Note: the PDK is modified. The flow below ran on IHP SG13G2 with a modified .lib file, in which the cells' delays, pin capacitances and power were randomly rescaled. The results are therefore not those of the original IHP SG13G2. The other PDK files (.lef, .gds, wire RC) are unchanged.

--- src/rtl/adder_tree_pkg.sv ---
// Shared sizing helpers for the pipelined adder tree: tree depth, output
// width and per-level sum width, all derived from operand width and count.
package adder_tree_pkg;

  // Ceiling log2 for elaboration-time sizing (clog2(1) = 0).
  function automatic int clog2(input int value);
    int result;
    int remaining;
    result    = 0;
    remaining = value - 1;
    while (remaining > 0) begin
      result    = result + 1;
      remaining = remaining >> 1;
    end
    return result;
  endfunction

  // Number of tree levels, which is also the number of pipeline stages.
  function automatic int tree_depth(input int number_of_inputs);
    return clog2(number_of_inputs);
  endfunction

  // Full-precision width of the final sum.
  function automatic int result_bits(input int number_of_bits, input int number_of_inputs);
    return number_of_bits + tree_depth(number_of_inputs);
  endfunction

  // Width of each sum held at tree level k (level 0 = raw operands).
  function automatic int stage_bits(input int number_of_bits, input int level);
    return number_of_bits + level;
  endfunction

  // Number of sums held at tree level k.
  function automatic int stage_lanes(input int number_of_inputs, input int level);
    return number_of_inputs >> level;
  endfunction

endpackage

--- src/rtl/pipelined_add_stage.sv ---
// One level of the adder tree: pairwise zero-extended adds of adjacent lanes,
// registered together with the level's valid bit. A nonzero clampBits makes
// this level saturate each sum to 2^clampBits - 1 before the register.
module pipelined_add_stage
  import adder_tree_pkg::*;
#(
  parameter int laneCount = 4,
  parameter int laneBits  = 8,
  parameter int clampBits = 0,
  localparam int outLanes = laneCount / 2,
  localparam int outBits  = stage_bits(laneBits, 1)
) (
  input  logic                        clock,
  input  logic                        reset,
  input  logic                        advance_i,
  input  logic                        valid_i,
  input  logic [laneCount*laneBits-1:0] data_i,
  output logic                        valid_o,
  output logic [outLanes*outBits-1:0] data_o
);

  logic [outLanes*outBits-1:0] sum_c;
  logic [outLanes*outBits-1:0] data_d;
  logic [outLanes*outBits-1:0] data_q;
  logic                        valid_q;

  // Pairwise adds; one extra bit per level keeps every carry.
  always_comb begin
    sum_c = '0;
    for (int i = 0; i < outLanes; i++) begin
      sum_c[i*outBits +: outBits] = {1'b0, data_i[(2*i)*laneBits +: laneBits]}
                                  + {1'b0, data_i[(2*i+1)*laneBits +: laneBits]};
    end
  end

  if (clampBits > 0) begin : g_clamp
    localparam logic [outBits-1:0] SatMax = {{(outBits-clampBits){1'b0}}, {clampBits{1'b1}}};

    // Saturate each sum in front of the register so latency is unchanged.
    always_comb begin
      data_d = sum_c;
      for (int i = 0; i < outLanes; i++) begin
        if (sum_c[i*outBits +: outBits] > SatMax) begin
          data_d[i*outBits +: outBits] = SatMax;
        end
      end
    end
  end else begin : g_pass
    assign data_d = sum_c;
  end

  // Level register: loads only when the whole pipe advances; bubbles move too.
  always_ff @(posedge clock) begin
    if (reset) begin
      valid_q <= 1'b0;
      data_q  <= '0;
    end else if (advance_i) begin
      valid_q <= valid_i;
      data_q  <= data_d;
    end
  end

  assign valid_o = valid_q;
  assign data_o  = data_q;

endmodule

--- src/rtl/pipelined_adder_tree.sv ---
// Registered, parametrised adder tree with valid/ready on both sides.
// One register stage per tree level; result comes straight from the last
// stage's registers. Defining ADDER_TREE_SATURATE_EN clamps the final sum to
// 2^numberOfBits - 1 (upper result bits then always 0).
module pipelined_adder_tree
  import adder_tree_pkg::*;
#(
  parameter int numberOfBits   = 8,
  parameter int numberOfInputs = 4,
  localparam int treeDepth     = tree_depth(numberOfInputs),
  localparam int resultBits    = result_bits(numberOfBits, numberOfInputs)
) (
  input  logic                                 clock,
  input  logic                                 reset,
  input  logic [numberOfInputs*numberOfBits-1:0] operands,
  input  logic                                 inValid,
  output logic                                 inReady,
  output logic [resultBits-1:0]                result,
  output logic                                 outValid,
  input  logic                                 outReady
);

`ifdef ADDER_TREE_SATURATE_EN
  localparam int clampBits = numberOfBits;
`else
  localparam int clampBits = 0;
`endif

  logic advance;

  // Whole pipe moves as one unit; never depends on inValid.
  assign advance = !outValid || outReady;
  assign inReady = advance;

  for (genvar k = 1; k <= treeDepth; k++) begin : g_stage
    localparam int inLanes    = stage_lanes(numberOfInputs, k - 1);
    localparam int inBits     = stage_bits(numberOfBits, k - 1);
    localparam int outWidth   = stage_lanes(numberOfInputs, k) * stage_bits(numberOfBits, k);
    localparam int stageClamp = (k == treeDepth) ? clampBits : 0;

    logic [inLanes*inBits-1:0] data_in;
    logic                      valid_in;
    logic [outWidth-1:0]       data_out;
    logic                      valid_out;

    if (k == 1) begin : g_first
      assign data_in  = operands;
      assign valid_in = inValid;
    end else begin : g_next
      assign data_in  = g_stage[k-1].data_out;
      assign valid_in = g_stage[k-1].valid_out;
    end

    pipelined_add_stage #(
      .laneCount (inLanes),
      .laneBits  (inBits),
      .clampBits (stageClamp)
    ) u_stage (
      .clock     (clock),
      .reset     (reset),
      .advance_i (advance),
      .valid_i   (valid_in),
      .data_i    (data_in),
      .valid_o   (valid_out),
      .data_o    (data_out)
    );
  end

  assign result   = g_stage[treeDepth].data_out;
  assign outValid = g_stage[treeDepth].valid_out;

endmodule

--- config.mk ---
export PLATFORM = ihp-sg13g2
export DESIGN_NAME = pipelined_adder_tree
export DESIGN_NICKNAME = d
export VERILOG_FILES = /design/src/rtl/adder_tree_pkg.sv /design/src/rtl/pipelined_add_stage.sv /design/src/rtl/pipelined_adder_tree.sv
export SDC_FILE = /design/constraint.sdc
export NUM_CORES = 1
export LEC_CHECK = 0
export ABC_AREA = 0
export ABC_CLOCK_PERIOD_IN_PS = 2810
export BUFFER_PORTS_ARGS = -buffer_cell sg13g2_buf_2
export CAP_MARGIN = 10
export CORE_MARGIN = 20
export CORE_UTILIZATION = 58
export CTS_BUF_LIST = sg13g2_buf_2
export DETAILED_ROUTE_END_ITERATION = 16
export HOLD_SLACK_MARGIN = 0.15
export LIB_FILES = /design/modified/sg13g2_stdcell_typ_1p20V_25C.lib
export PLACE_DENSITY = 0.83
export SYNTH_ARGS = -nofsm -noshare
export SYNTH_HDL_FRONTEND = slang
export SYNTH_SLANG_ARGS = --single-unit
--- constraint.sdc ---
create_clock -name clock -period 2.81 [get_ports clock]
set_input_delay 0 -clock clock [delete_from_list [all_inputs] [get_ports clock]]
set_output_delay 0 -clock clock [all_outputs]
set_load 0.01 [all_outputs]
--- ihp-sg13g2_excerpts/config.mk ---
# From ihp-sg13g2/config.mk (excerpt)
# A value set with ?= is a default, which the design's own settings replace.
export DONT_USE_CELLS += \
sg13g2_lgcp_1 \
sg13g2_sighold \
sg13g2_slgcp_1 \
sg13g2_dfrbp_2
export MIN_ROUTING_LAYER    ?= Metal2
export MAX_ROUTING_LAYER    ?= Metal5
--- ihp-sg13g2_excerpts/tech.lef ---
# From ihp-sg13g2/lef/sg13g2_tech.lef (excerpt)
LAYER Metal1
  TYPE ROUTING ;
  DIRECTION HORIZONTAL ;
  PITCH 0.42 ;
  WIDTH 0.16 ;
END Metal1
LAYER Metal2
  TYPE ROUTING ;
  DIRECTION VERTICAL ;
  PITCH 0.48 ;
  WIDTH 0.20 ;
END Metal2
LAYER Metal3
  TYPE ROUTING ;
  DIRECTION HORIZONTAL ;
  PITCH 0.42 ;
  WIDTH 0.20 ;
END Metal3
LAYER Metal4
  TYPE ROUTING ;
  DIRECTION VERTICAL ;
  PITCH 0.48 ;
  WIDTH 0.20 ;
END Metal4
LAYER Metal5
  TYPE ROUTING ;
  DIRECTION HORIZONTAL ;
  PITCH 0.42 ;
  WIDTH 0.20 ;
END Metal5
# From ihp-sg13g2/lef/sg13g2_stdcell.lef (excerpt)
SITE CoreSite
  CLASS CORE ;
  SIZE 0.48 BY 3.78 ;
END CoreSite
--- ihp-sg13g2_excerpts/setRC.tcl ---
# From ihp-sg13g2/setRC.tcl (excerpt)
# Resistance in kohm and capacitance in pF, per um of wire. Final timing uses extracted values instead.
set_layer_rc -layer Metal2 -resistance 2.53519E-03 -capacitance 1.69121E-04
set_layer_rc -layer Metal3 -resistance 1.54329E-03 -capacitance 1.82832E-04
set_layer_rc -layer Metal4 -resistance 6.31424E-04 -capacitance 1.66454E-04
set_layer_rc -layer Metal5 -resistance 6.84051E-04 -capacitance 8.57431E-05
set_wire_rc -signal -resistance 2.07259E-03 -capacitance 1.73072E-04
set_wire_rc -clock -resistance 2.48603E-03 -capacitance 1.44812E-04
--- ihp-sg13g2_excerpts/modified/cells.lib ---
/* Modified .lib (not the original IHP SG13G2 values) */
/* Excerpt of the modified library that the flow read. It holds, for a selection of cell families,
   the type with the most instances after synthesis (run 1). It also covers part of the worst setup
   path after synthesis (run 1). Delay tables are given for some arcs of that path, cut to the rows
   and columns near its slews and loads. Where several tables fit an arc's edges, the slowest sets
   its delay; tables that set no delay on this path are left out. Further tables are examples, with
   their first few index points only. Other cells, attributes and tables are omitted. */
/* /design/modified/sg13g2_stdcell_typ_1p20V_25C.lib (modified) */
library (sg13g2_stdcell_typ_1p20V_25C) {
  delay_model : table_lookup;
  capacitive_load_unit (1,pf);
  leakage_power_unit : "1pW";
  time_unit : "1ns";
  voltage_unit : "1V";
  nom_voltage : 1.2;
  power_lut_template (POWER_7x7ds1) {
    variable_1 : input_transition_time;
    variable_2 : total_output_net_capacitance;
  }
  lu_table_template (TIMING_DELAY_7x7ds1) {
    variable_1 : input_net_transition;
    variable_2 : total_output_net_capacitance;
  }
  power_lut_template (passive_POWER_7x1ds1) {
    variable_1 : input_transition_time;
  }
  cell (sg13g2_a21oi_1) {
    area : 9.072;
    cell_leakage_power : 87.0025;
    pin (Y) {
      direction : "output";
      function : "!((A1*A2)+B1)";
      max_capacitance : 0.3;
      timing () {
        related_pin : "A2";
        timing_sense : negative_unate;
        timing_type : combinational;
        cell_rise (TIMING_DELAY_7x7ds1) {
          index_1 ("0.0186, 0.0966");
          index_2 ("0.001, 0.0234");
          values ( \
            "0.0923084, 0.313238", \
            "0.139649, 0.36899" \
          );
        }
      }
    }
    pin (A1) {
      direction : "input";
      capacitance : 0.00388796;
    }
    pin (A2) {
      direction : "input";
      capacitance : 0.00393384;
    }
    pin (B1) {
      direction : "input";
      capacitance : 0.00371299;
    }
  }
  cell (sg13g2_a21oi_2) {
    area : 14.5152;
    pin (Y) {
      direction : "output";
      function : "!((A1*A2)+B1)";
      max_capacitance : 0.6;
      timing () {
        related_pin : "A2";
        timing_sense : negative_unate;
        timing_type : combinational;
        cell_rise (TIMING_DELAY_7x7ds1) {
          index_1 ("0.0186, 0.0966, 0.174");
          index_2 ("0.001, 0.0468");
          values ( \
            "0.0856723, 0.312015", \
            "0.131962, 0.367678", \
            "0.158819, 0.414441" \
          );
        }
        cell_fall (TIMING_DELAY_7x7ds1) {
          index_1 ("0.174, 0.3294");
          index_2 ("0.001, 0.0468, 0.078");
          values ( \
            "0.145549, 0.348734, 0.461839", \
            "0.186967, 0.438262, 0.564487" \
          );
        }
      }
    }
    pin (A1) {
      direction : "input";
      capacitance : 0.00749882;
    }
    pin (A2) {
      direction : "input";
      capacitance : 0.00784356;
    }
    pin (B1) {
      direction : "input";
      capacitance : 0.00727574;
    }
  }
  cell (sg13g2_and2_1) {
    area : 9.072;
    cell_leakage_power : 104.584;
    pin (X) {
      direction : "output";
      function : "(A*B)";
      max_capacitance : 0.3;
      timing () {
        related_pin : "A";
        timing_sense : positive_unate;
        timing_type : combinational;
        cell_rise (TIMING_DELAY_7x7ds1) {
          index_1 ("0.0186, 0.0966, 0.174");
          index_2 ("0.001, 0.0234");
          values ( \
            "0.08022, 0.163449", \
            "0.11917, 0.203576", \
            "0.144729, 0.230136" \
          );
        }
      }
    }
    pin (A) {
      direction : "input";
      capacitance : 0.00272054;
    }
    pin (B) {
      direction : "input";
      capacitance : 0.00271365;
    }
  }
  cell (sg13g2_buf_1) {
    area : 7.2576;
    cell_leakage_power : 71.7061;
    pin (X) {
      direction : "output";
      function : "A";
      max_capacitance : 0.3;
      timing () {
        related_pin : "A";
        timing_sense : positive_unate;
        timing_type : combinational;
        cell_rise (TIMING_DELAY_7x7ds1) {
          index_1 ("0.0186, 0.0966");
          index_2 ("0.001, 0.0234");
          values ( \
            "0.0864796, 0.200648", \
            "0.144375, 0.259657" \
          );
        }
      }
    }
    pin (A) {
      direction : "input";
      capacitance : 0.00237656;
    }
  }
  cell (sg13g2_dfrbpq_1) {
    area : 48.9888;
    cell_leakage_power : 352.256;
    pin (Q) {
      direction : "output";
      function : "IQ";
      max_capacitance : 0.3;
      timing () {
        related_pin : "CLK";
        timing_sense : non_unate;
        timing_type : rising_edge;
        cell_fall (TIMING_DELAY_7x7ds1) {
          index_1 ("0.0186, 0.0966");
          index_2 ("0.001, 0.0234");
          values ( \
            "0.186685, 0.253033", \
            "0.232192, 0.298692" \
          );
        }
      }
    }
    pin (CLK) {
      direction : "input";
      capacitance : 0.00337901;
      internal_power () {
        rise_power (passive_POWER_7x1ds1) {
          index_1 ("0.0186, 0.0966");
          values ( \
            "0.0125934, 0.012153" \
          );
        }
      }
    }
    pin (D) {
      direction : "input";
      capacitance : 0.00173194;
    }
    pin (RESET_B) {
      direction : "input";
      capacitance : 0.00620573;
    }
    ff (IQ,IQN) {
      clear : "RESET_B'";
      clocked_on : "CLK";
      next_state : "D";
    }
  }
  cell (sg13g2_inv_1) {
    area : 5.4432;
    cell_leakage_power : 40.322;
    pin (Y) {
      direction : "output";
      function : "!(A)";
      max_capacitance : 0.3;
      timing () {
        related_pin : "A";
        timing_sense : negative_unate;
        timing_type : combinational;
        cell_rise (TIMING_DELAY_7x7ds1) {
          index_1 ("0.0186, 0.0966");
          index_2 ("0.001, 0.0234, 0.039");
          values ( \
            "0.0246776, 0.101876, 0.153764", \
            "0.0478001, 0.152855, 0.20681" \
          );
        }
      }
    }
    pin (A) {
      direction : "input";
      capacitance : 0.00358431;
    }
  }
  cell (sg13g2_nand2_1) {
    area : 7.2576;
    cell_leakage_power : 60.1217;
    pin (Y) {
      direction : "output";
      function : "!(A*B)";
      max_capacitance : 0.3;
      timing () {
        related_pin : "A";
        timing_sense : negative_unate;
        timing_type : combinational;
        cell_rise (TIMING_DELAY_7x7ds1) {
          index_1 ("0.0186, 0.0966, 0.174");
          index_2 ("0.001, 0.0234");
          values ( \
            "0.0352129, 0.134633", \
            "0.0677437, 0.200745", \
            "0.0839779, 0.253127" \
          );
        }
      }
      internal_power () {
        related_pin : "B";
        rise_power (POWER_7x7ds1) {
          index_1 ("0.0186, 0.0966, 0.174");
          index_2 ("0.001, 0.0234");
          values ( \
            "0.0025895, 0.00278536", \
            "0.00238699, 0.00260465", \
            "0.00254143, 0.00252279" \
          );
        }
      }
    }
    pin (A) {
      direction : "input";
      capacitance : 0.00314566;
    }
    pin (B) {
      direction : "input";
      capacitance : 0.00324615;
    }
  }
  cell (sg13g2_nor2_1) {
    area : 7.2576;
    cell_leakage_power : 37.3156;
    pin (Y) {
      direction : "output";
      function : "!(A+B)";
      max_capacitance : 0.3;
      timing () {
        related_pin : "A";
        timing_sense : negative_unate;
        timing_type : combinational;
        cell_rise (TIMING_DELAY_7x7ds1) {
          index_1 ("0.0186, 0.0966");
          index_2 ("0.001, 0.0234, 0.039");
          values ( \
            "0.0725699, 0.299146, 0.454464", \
            "0.113506, 0.352989, 0.508829" \
          );
        }
      }
    }
    pin (A) {
      direction : "input";
      capacitance : 0.00459143;
    }
    pin (B) {
      direction : "input";
      capacitance : 0.00440778;
    }
  }
  cell (sg13g2_o21ai_1) {
    area : 9.072;
    cell_leakage_power : 82.316;
    pin (Y) {
      direction : "output";
      function : "!((A1+A2)*B1)";
      max_capacitance : 0.3;
      timing () {
        related_pin : "A1";
        timing_sense : negative_unate;
        timing_type : combinational;
        cell_rise (TIMING_DELAY_7x7ds1) {
          index_1 ("0.0186, 0.0966, 0.174");
          index_2 ("0.001, 0.0234");
          values ( \
            "0.0969202, 0.324259", \
            "0.138255, 0.371246", \
            "0.165132, 0.411459" \
          );
        }
      }
    }
    pin (A1) {
      direction : "input";
      capacitance : 0.00343898;
    }
    pin (A2) {
      direction : "input";
      capacitance : 0.00340741;
    }
    pin (B1) {
      direction : "input";
      capacitance : 0.00327382;
    }
  }
  cell (sg13g2_or2_1) {
    area : 9.072;
    cell_leakage_power : 41.3622;
    pin (X) {
      direction : "output";
      function : "(A+B)";
      max_capacitance : 0.3;
    }
    pin (A) {
      direction : "input";
      capacitance : 0.00274031;
    }
    pin (B) {
      direction : "input";
      capacitance : 0.0025498;
    }
  }
  cell (sg13g2_or4_2) {
    area : 16.3296;
    pin (X) {
      direction : "output";
      function : "(A+B+C+D)";
      max_capacitance : 0.6;
      timing () {
        related_pin : "A";
        timing_sense : positive_unate;
        timing_type : combinational;
        cell_fall (TIMING_DELAY_7x7ds1) {
          index_1 ("0.0966, 0.174, 0.3294");
          index_2 ("0.001, 0.0468");
          values ( \
            "0.257882, 0.363022", \
            "0.277402, 0.382876", \
            "0.308257, 0.41523" \
          );
        }
      }
    }
    pin (A) {
      direction : "input";
      capacitance : 0.00285039;
    }
    pin (B) {
      direction : "input";
      capacitance : 0.00276959;
    }
    pin (C) {
      direction : "input";
      capacitance : 0.00273449;
    }
    pin (D) {
      direction : "input";
      capacitance : 0.00263965;
    }
  }
  cell (sg13g2_tiehi) {
    area : 7.2576;
    cell_leakage_power : 22.0651;
    pin (L_HI) {
      direction : "output";
      function : "1";
    }
  }
  cell (sg13g2_xnor2_1) {
    area : 14.5152;
    cell_leakage_power : 132.442;
    pin (Y) {
      direction : "output";
      function : "!(A^B)";
      max_capacitance : 0.3;
      timing () {
        related_pin : "A";
        timing_sense : positive_unate;
        timing_type : combinational;
        when : "B";
        cell_fall (TIMING_DELAY_7x7ds1) {
          index_1 ("0.0966, 0.174");
          index_2 ("0.001, 0.0234");
          values ( \
            "0.150495, 0.287209", \
            "0.183545, 0.320933" \
          );
        }
      }
      internal_power () {
        related_pin : "B";
        rise_power (POWER_7x7ds1) {
          index_1 ("0.0186, 0.0966, 0.174");
          index_2 ("0.001, 0.0234, 0.039");
          values ( \
            "0.0100229, 0.00998122, 0.00975382", \
            "0.00959801, 0.00979665, 0.00974838", \
            "0.00960504, 0.00981422, 0.00974493" \
          );
        }
      }
    }
    pin (A) {
      direction : "input";
      capacitance : 0.00736454;
    }
    pin (B) {
      direction : "input";
      capacitance : 0.00666569;
    }
  }
}
# results with the modified .lib
* Cells and area after synthesis (run 1), for the excerpt's cell types *
cells by type
  cell type                      number  area (um^2)
  nand2_1                        44      319.3
  nor2_1                         32      232.2
  a21oi_1                        31      281.2
  dfrbpq_1                       30      1469.7
  xnor2_1                        25      362.9
  o21ai_1                        18      163.3
  and2_1                         12      108.9
  inv_1                          11      59.9
  buf_1                          9       65.3
  or2_1                          7       63.5
  a21oi_2                        2       29.0
  or4_2                          1       16.3
  tiehi                          1       7.3
  types not in the excerpt (15)  88      1014.0
  all cells                      311     4192.9

* Slew, load and delay along the worst setup path after synthesis (run 1) *
OpenSTA, ideal clock, no wires.

start of the path
  path type = reg-to-reg
  launch clock arrival = 0.0000 ns

arc by arc
  cell type  pins      edges         input transition (ns)  load capacitance (pF)  arc delay (ns)  output arrival (ns)
  dfrbpq_1   CLK -> Q  rise -> fall  0.0000                 0.0213                 0.2359          0.2359
  a22oi_1    B1 -> Y   fall -> rise  0.0879                 0.0185                 0.3217          0.5576
  a221oi_1   C1 -> Y   rise -> fall  0.3276                 0.0028                 0.1546          0.7122
  or4_2      A -> X    fall -> fall  0.1461                 0.0232                 0.3215          1.0336
  a21oi_2    A2 -> Y   fall -> rise  0.0864                 0.0188                 0.2169          1.2505
  a21oi_2    A2 -> Y   rise -> fall  0.1905                 0.0141                 0.2093          1.4598
  xnor2_1    A -> Y    fall -> fall  0.1617                 0.0039                 0.1959          1.6558
  a21oi_1    A2 -> Y   fall -> rise  0.0811                 0.0017                 0.1376          1.7934

at the end point
  arrival time = 1.7934 ns
  data required time = 2.6393 ns
  slack = 0.8459 ns

# results with the modified .lib
==> results of run 1 <==
==> cell usage after synthesis, types with 4 or more instances <==
cell and instances:
or2_1 7, xnor2_1 25, buf_1 9, dfrbpq_1 30, and3_1 4, a221oi_1 7, xor2_1 16, and2_1 12
inv_1 11, or3_1 6, o21ai_1 18, nand3_1 9, nand2_1 44, a22oi_1 6, nor3_1 18, a21oi_1 31
nor2_1 32, nand2b_1 4
==> power by group through the flow <==
stage	logic (mW)	registers, mW	clock network, mW
6_report	0.318	0.768	0.185
5_1_grt	0.349	0.773	0.203
4_1_cts	0.316	0.768	0.189
3_5_place_dp	0.288	0.786	0
3_3_place_gp	0.282	0.783	0
2_1_floorplan	0.207	0.778	0
==> metal layers <==
metal | global-route usage | share of wire | up-vias | wire length [um]
Metal1 | - | - | 1275 | -
Metal2 | 0.1962 | 0.56 | 1025 | 4583
Metal3 | 0.1084 | 0.42 | 37 | 3452
Metal4 | 0 | 0.014 | 0 | 116
Metal5 | 0 | 0 | - | 0
==> sequential cells by signal, indices dropped and copies added, names as in the netlist <==
name / count
g_stage.u_stage.valid_o: 2
g_stage.u_stage.data_o: 28
==> path summary, 6_finish.rpt <==
kind | endpoint | slack [ns]
setup / recovery | g_stage[1].u_stage.data_o[5] | 0.23
hold / removal | g_stage[1].u_stage.data_o[1] | 0.16
setup reg to reg | g_stage[1].u_stage.data_o[5] | 0.23
hold reg to reg | g_stage[2].u_stage.data_o[1] | 0.44
==> cells by family (layout without fill, tap and decap cells) <==
kind of cell / count (synthesis) / after routing / synth area share
and+or+nand+nor: 149 / 149 / 0.3077
AOI/OAI and AO/OA: 67 / 67 / 0.1618
xor gates and xnor gates: 41 / 41 / 0.1419
DFF: 30 / 30 / 0.3505
buffers and inverters: 23 / 104 / 0.03635
other: 1 / 30 / 0.001731
==> metrics by stage <==
step           power (mW)    util  cells  hold WS (ns)
6_report            1.271  0.7860    421        0.1598
2_1_floorplan      0.9855       -    340        0.1887
3_3_place_gp        1.065  0.7235    390        0.3182
4_1_cts             1.272  0.7860    421        0.1514
3_5_place_dp        1.074  0.7235    390        0.3360
5_1_grt             1.324  0.7860    421        0.1551
==> worst max-delay path: cells and delay by family (launching register included) <==
family                 cells  cell delay [ns]
buffers and inverters      4             1.60
AO/OA/AOI/OAI              1             0.15
AND/OR/NAND/NOR            1             0.44
flip-flops                 1             0.26
==> layout make-up <==
| class | instances | area (sq um) | share of cell area |
|---|---|---|---|
| tie | 30 | 217.7 | 0.04131 |
| multi-input combinational | 257 | 2564 | 0.4864 |
| timing repair buffer | 82 | 867.3 | 0.1645 |
| inverter | 11 | 59.88 | 0.01136 |
| clock inverter | 2 | 10.89 | 0.002065 |
| sequential | 30 | 1470 | 0.2788 |
| clock buffer | 9 | 81.65 | 0.01549 |
==> summary.txt, run 1 <==
Status
  – Status: completed

Place
  – Area after DPL: 4852 sq um
  – PortBufs: 47
  – DP Wirelength: 6340 um
  – Routability Congestion: 0.5355
  – Dpl ws: 0.6283 ns

Cells and area
  – Most frequent cells in the layout: 59 x buf_2, 44 x nand2_1, 32 x nor2_1
  – Nets: 457
  – Area delta synth->final: 25.70%
  – Design area: 5271 sq um
  – Commonest non-fill, non-tap cell in the layout: buf_2
  – Share of layout cells above drive strength 1: 0.1496
  – FILL cells: 316
  – Antenna Cells: 0

STA
  – # setup viols final: 0
  – Tmin final: 2.579 ns
  – Max-fanout violation count: 0
  – Final setup margin: 0.2306 ns
  – Slew Limit Headroom: 0.8281
  – RSZ-0062 raised after global routing: false
  – Achievable clock frequency: 0.3877 GHz
  – Slew Limit Fails: 0
  – Worst-margin pin slew: 0.4310 ns
  – Final Hold Viols: 0
  – Fin crit share: 0.9179
  – Total negative slack: 0 ns
  – Clock skew: 0.01623 ns

Power and ir drop
  – Clock power frac: 0.146
  – LEAKAGE: 62.96 nW
  – Switching Share: 0.2413
  – Sw Pwr: 306.7 uW
  – Pwr dens: 241.2 nW/um^2
  – Comb power frac: 0.250
  – Peak supply drop: 1.344 mV
  – Flop pwr share: 0.604
  – P_int: 964.5 uW

GRT
  – Vias in the first global route: 2,351
  – Largest net degree at the start of global routing: 9
  – First-pass GRT wire length: 13,320 um
  – Total gr overflow: 0
  – Total GRT Usage: 0.07338
  – Initial antenna violation count: 0

Route
  – Drt initial violations: 155
  – Post-route antenna net violation count: 0
  – Vias: 2,337
  – WL per Instance: 19.36 um
  – Pre-Repair DR Iteration Count: 4
  – Final wirelength: 8152 um
  – Vias per inst: 5.551
  – DRC viols: 0

Logic synthesis
  – FF+latch count, synth: 30
  – Mapped cell area: 4193 sq um
  – Register area share after synthesis: 0.3505
  – Post-synth cell types: 28
  – Top FF cell, synth: dfrbpq_1
  – Synth area leader: dfrbpq_1
  – Mean area per synthesized cell: 13.48 sq um
  – Dominant cells by area after synthesis: dfrbpq_1 35%, xnor2_1 8.7%, nand2_1 7.6%
  – Cell count after synthesis: 311
  – YS warnings: 1
  – Yosys top cell area share: 0.3505

Critical path
  – Crit path launch: g_stage[2].u_stage.valid_o
  – Critical path arrival: 2.90 ns
  – Cells on worst reg2reg path: 6
  – Critical Path Start Type: flip-flop
  – Worst-path cell chain: nor2b_1 > inv_1 > buf_2 > buf_2 > a21oi_1 > dlygate4sd3_1
  – WS Path Type: reg -> reg
  – Crit-path slowest cell: dlygate4sd3_1
  – Origin of the critical flop-to-flop path: g_stage[2].u_stage.valid_o
  – Endpoint type of the worst setup path: flip-flop
  – Max incr delay on CP: 0.69 ns
  – CP Max Fanout: 8
  – Cell mode on critical path: buf_2
  – Critical path required time: 3.13 ns

Clocking
  – Depth of the CTS H-tree: 3
  – CTS tree: built
  – Post-CTS sizing: 0
  – Clk buf depth: 2
  – Worst-path clk slew: 0.10 ns
  – Worst skew pair latency: 0.47 ns
  – Setup bufs post-CTS: 0
  – Post-CTS Hold Fix Bufs: 20
  – Root buffer cell: buf_2
  – Cts bufs inserted: 9
  – Sink Count: 30

Hold path
  – HP Class: in -> reg
  – Hold_sp: operands[9]
  – Hold Path Cell Cnt: 5

Floorplanning
  – # Taps: 0
  – Die Area: 15,630 sq um
  – Row cnt: 21
  – Starting Density: 0.6253
  – Core area: 6706 sq um
  – Chip Width: 125.0 um
  – Die H: 125.0 um
  – I/O pins: 48

Job
  – Max_cap viols: 0
Note: power is estimated with default switching activity, not from simulation.
==> run 2, diff against run 1 <==
ABC_CLOCK_PERIOD_IN_PS = 2210   (was 2810)
CORE_UTILIZATION = 53   (was 58)
GPL_TIMING_DRIVEN = 1   (was not set)
PLACE_DENSITY = 0.76   (was 0.83)
clock period = 2.21 ns   (was 2.81 ns; I/O delays follow)
# results with the modified .lib
==> summary.txt, run 2 (synthesis gave the netlist of run 1 again) <==
Status
  – Status: completed

STA
  – Slew Limit Headroom: 0.8458
  – Fin crit share: 0.9560
  – Tmin final: 2.113 ns
  – # setup viols final: 0
  – Clock skew: 0.01130 ns
  – RSZ-0062 raised after global routing: true
  – Final Hold Viols: 0
  – Slew Limit Fails: 0
  – Achievable clock frequency: 0.4733 GHz
  – Worst-margin pin slew: 0.3867 ns
  – Max-fanout violation count: 0

Route
  – Metal4 WL: 279 um
  – Drt initial violations: 104
  – Post-route antenna net violation count: 0
  – WL per Instance: 19.85 um
  – Metal3 wire len: 3561 um
  – Pre-Repair DR Iteration Count: 4
  – Vias: 2,381
  – Vias per inst: 5.449
  – Final wirelength: 8676 um
  – DRC viols: 0
  – Wl on Metal2: 4836 um

Place
  – Area after DPL: 4886 sq um
  – DP Wirelength: 6405 um
  – Routability Congestion: 0.5275
  – DP Cell Count: 393
  – PortBufs: 47

Clocking
  – Root buffer cell: buf_2
  – Depth of the CTS H-tree: 3
  – Worst skew pair latency: 0.47 ns
  – Worst-path clk slew: 0.10 ns
  – CTS tree: built
  – Sink Count: 30
  – Clk buf depth: 2
  – Cts bufs inserted: 9

Floorplanning
  – Die H: 128.9 um
  – Die Area: 16,630 sq um
  – I/O pins: 48
  – Row cnt: 22
  – # Taps: 0
  – Starting Density: 0.5709
  – Core area: 7345 sq um
  – Chip Width: 128.9 um

Hold path
  – HP Class: in -> reg

Power and ir drop
  – LEAKAGE: 74.38 nW
  – Pwr dens: 299.2 nW/um^2
  – Total power draw: 1.630 mW
  – Peak supply drop: 2.866 mV

Cells and area
  – Area delta synth->final: 29.90%
  – Nets: 473
  – Finished Layout Cells: 437
  – Antenna Cells: 0
  – FILL cells: 380
  – Share of layout cells above drive strength 1: 0.1602
  – Max reg flops: 28
  – Commonest non-fill, non-tap cell in the layout: buf_2
  – Most frequent cells in the layout: 58 x buf_2, 44 x nand2_1, 32 x nor2_1
  – Design area: 5447 sq um

GRT
  – Vias in the first global route: 2,463
  – Largest net degree at the start of global routing: 9
  – Initial antenna violation count: 0
  – Total GRT Usage: 0.07607
  – First-pass GRT wire length: 14,260 um
  – Total gr overflow: 0

Critical path
  – R2R Setup Slk: 0.1 ns
  – Critical path required time: 2.54 ns
  – Critical path arrival: 2.44 ns
  – Endpoint type of the worst setup path: flip-flop
  – Critical Path Start Type: flip-flop
  – CP Max Fanout: 8
  – WS Path Type: reg -> reg

Job
  – Max_cap viols: 0
-- run 2: cell types whose count changed in the layout (fill, tap and decap cells not counted) --
cell,previous run,this run
dlygate4sd3_1,20,23
dfrbpq_2,0,5
buf_1,12,24
nor4_1,2,1
nor4_2,0,1
buf_4,0,2
dfrbpq_1,30,25
buf_2,59,58
-- run 2: layout make-up --
class	instances	area, sq um	area share
inverters	11	59.88	0.01099
flip-flops and latches	30	1479	0.2715
repair buffers	98	1023	0.1879
multi-input cells	257	2575	0.4727
tie cells	30	217.7	0.03997
clock buffers	9	81.65	0.01499
clock inverters	2	10.89	0.001999
-- run 2: through the flow --
| step | hold slack (ns) | setup TNS (ns) | worst slack [ns] | util |
|---|---|---|---|---|
| after floorplan | 0.1887 | 0 | 0.2459 | - |
| after global placement | 0.3191 | 0 | 0.08888 | 0.6653 |
| after detailed placement | 0.3367 | 0 | 0.002101 | 0.6653 |
| after CTS | 0.1582 | 0 | 0.01282 | 0.7300 |
| after global routing | 0.1839 | -0.1613 | -0.04871 | 0.7416 |
| final | 0.1853 | 0 | 0.09717 | 0.7416 |
-- run 2: metal layers --
| metal | global-route usage | share of wire |
|---|---|---|
| Metal5 | 0 | 0 |
| Metal4 | 0.001437 | 0.032 |
| Metal2 | 0.1983 | 0.56 |
| Metal3 | 0.1147 | 0.41 |
-- run 2: power by group --
| part | switching, mW | total [mW] | internal (mW) |
|---|---|---|---|
| registers | 0.0531 | 0.980 | 0.927 |
| logic | 0.203 | 0.422 | 0.219 |
| clock network | 0.133 | 0.228 | 0.0947 |
| total | 0.389 | 1.63 | 1.24 |
-- run 2: final timing paths --
path | start | depth (start not counted) | to
worst max-delay path | g_stage[1].u_stage.data_o[11] | 8 | g_stage[2].u_stage.data_o[5]
worst min-delay path | operands[15] | 5 | g_stage[1].u_stage.data_o[7]
worst max register to register | g_stage[1].u_stage.data_o[11] | 8 | g_stage[2].u_stage.data_o[5]
worst min register to register | g_stage[1].u_stage.valid_o | 2 | g_stage[2].u_stage.valid_o
-- run 2: what timing repair did --
action | CTS | global route
setup buffers | 1 | 9
endpoints found under the setup margin | 2 | 6
hold buffers | 23 | 0
pin swaps | 1 | 8
gates cloned | 0 | 0
gates resized for setup | 0 | 6
endpoints found under the hold margin | 19 | 0
-- run 2: worst max-delay path, cell delays in order, from the launching register on --
cell      delay [ns]
dfrbpq_1        0.38
nand2_1         0.18
a221oi_1        0.34
or4_2           0.20
buf_1           0.20
a21oi_1         0.18
nor2_1          0.20
or3_1           0.13
and4_1          0.18
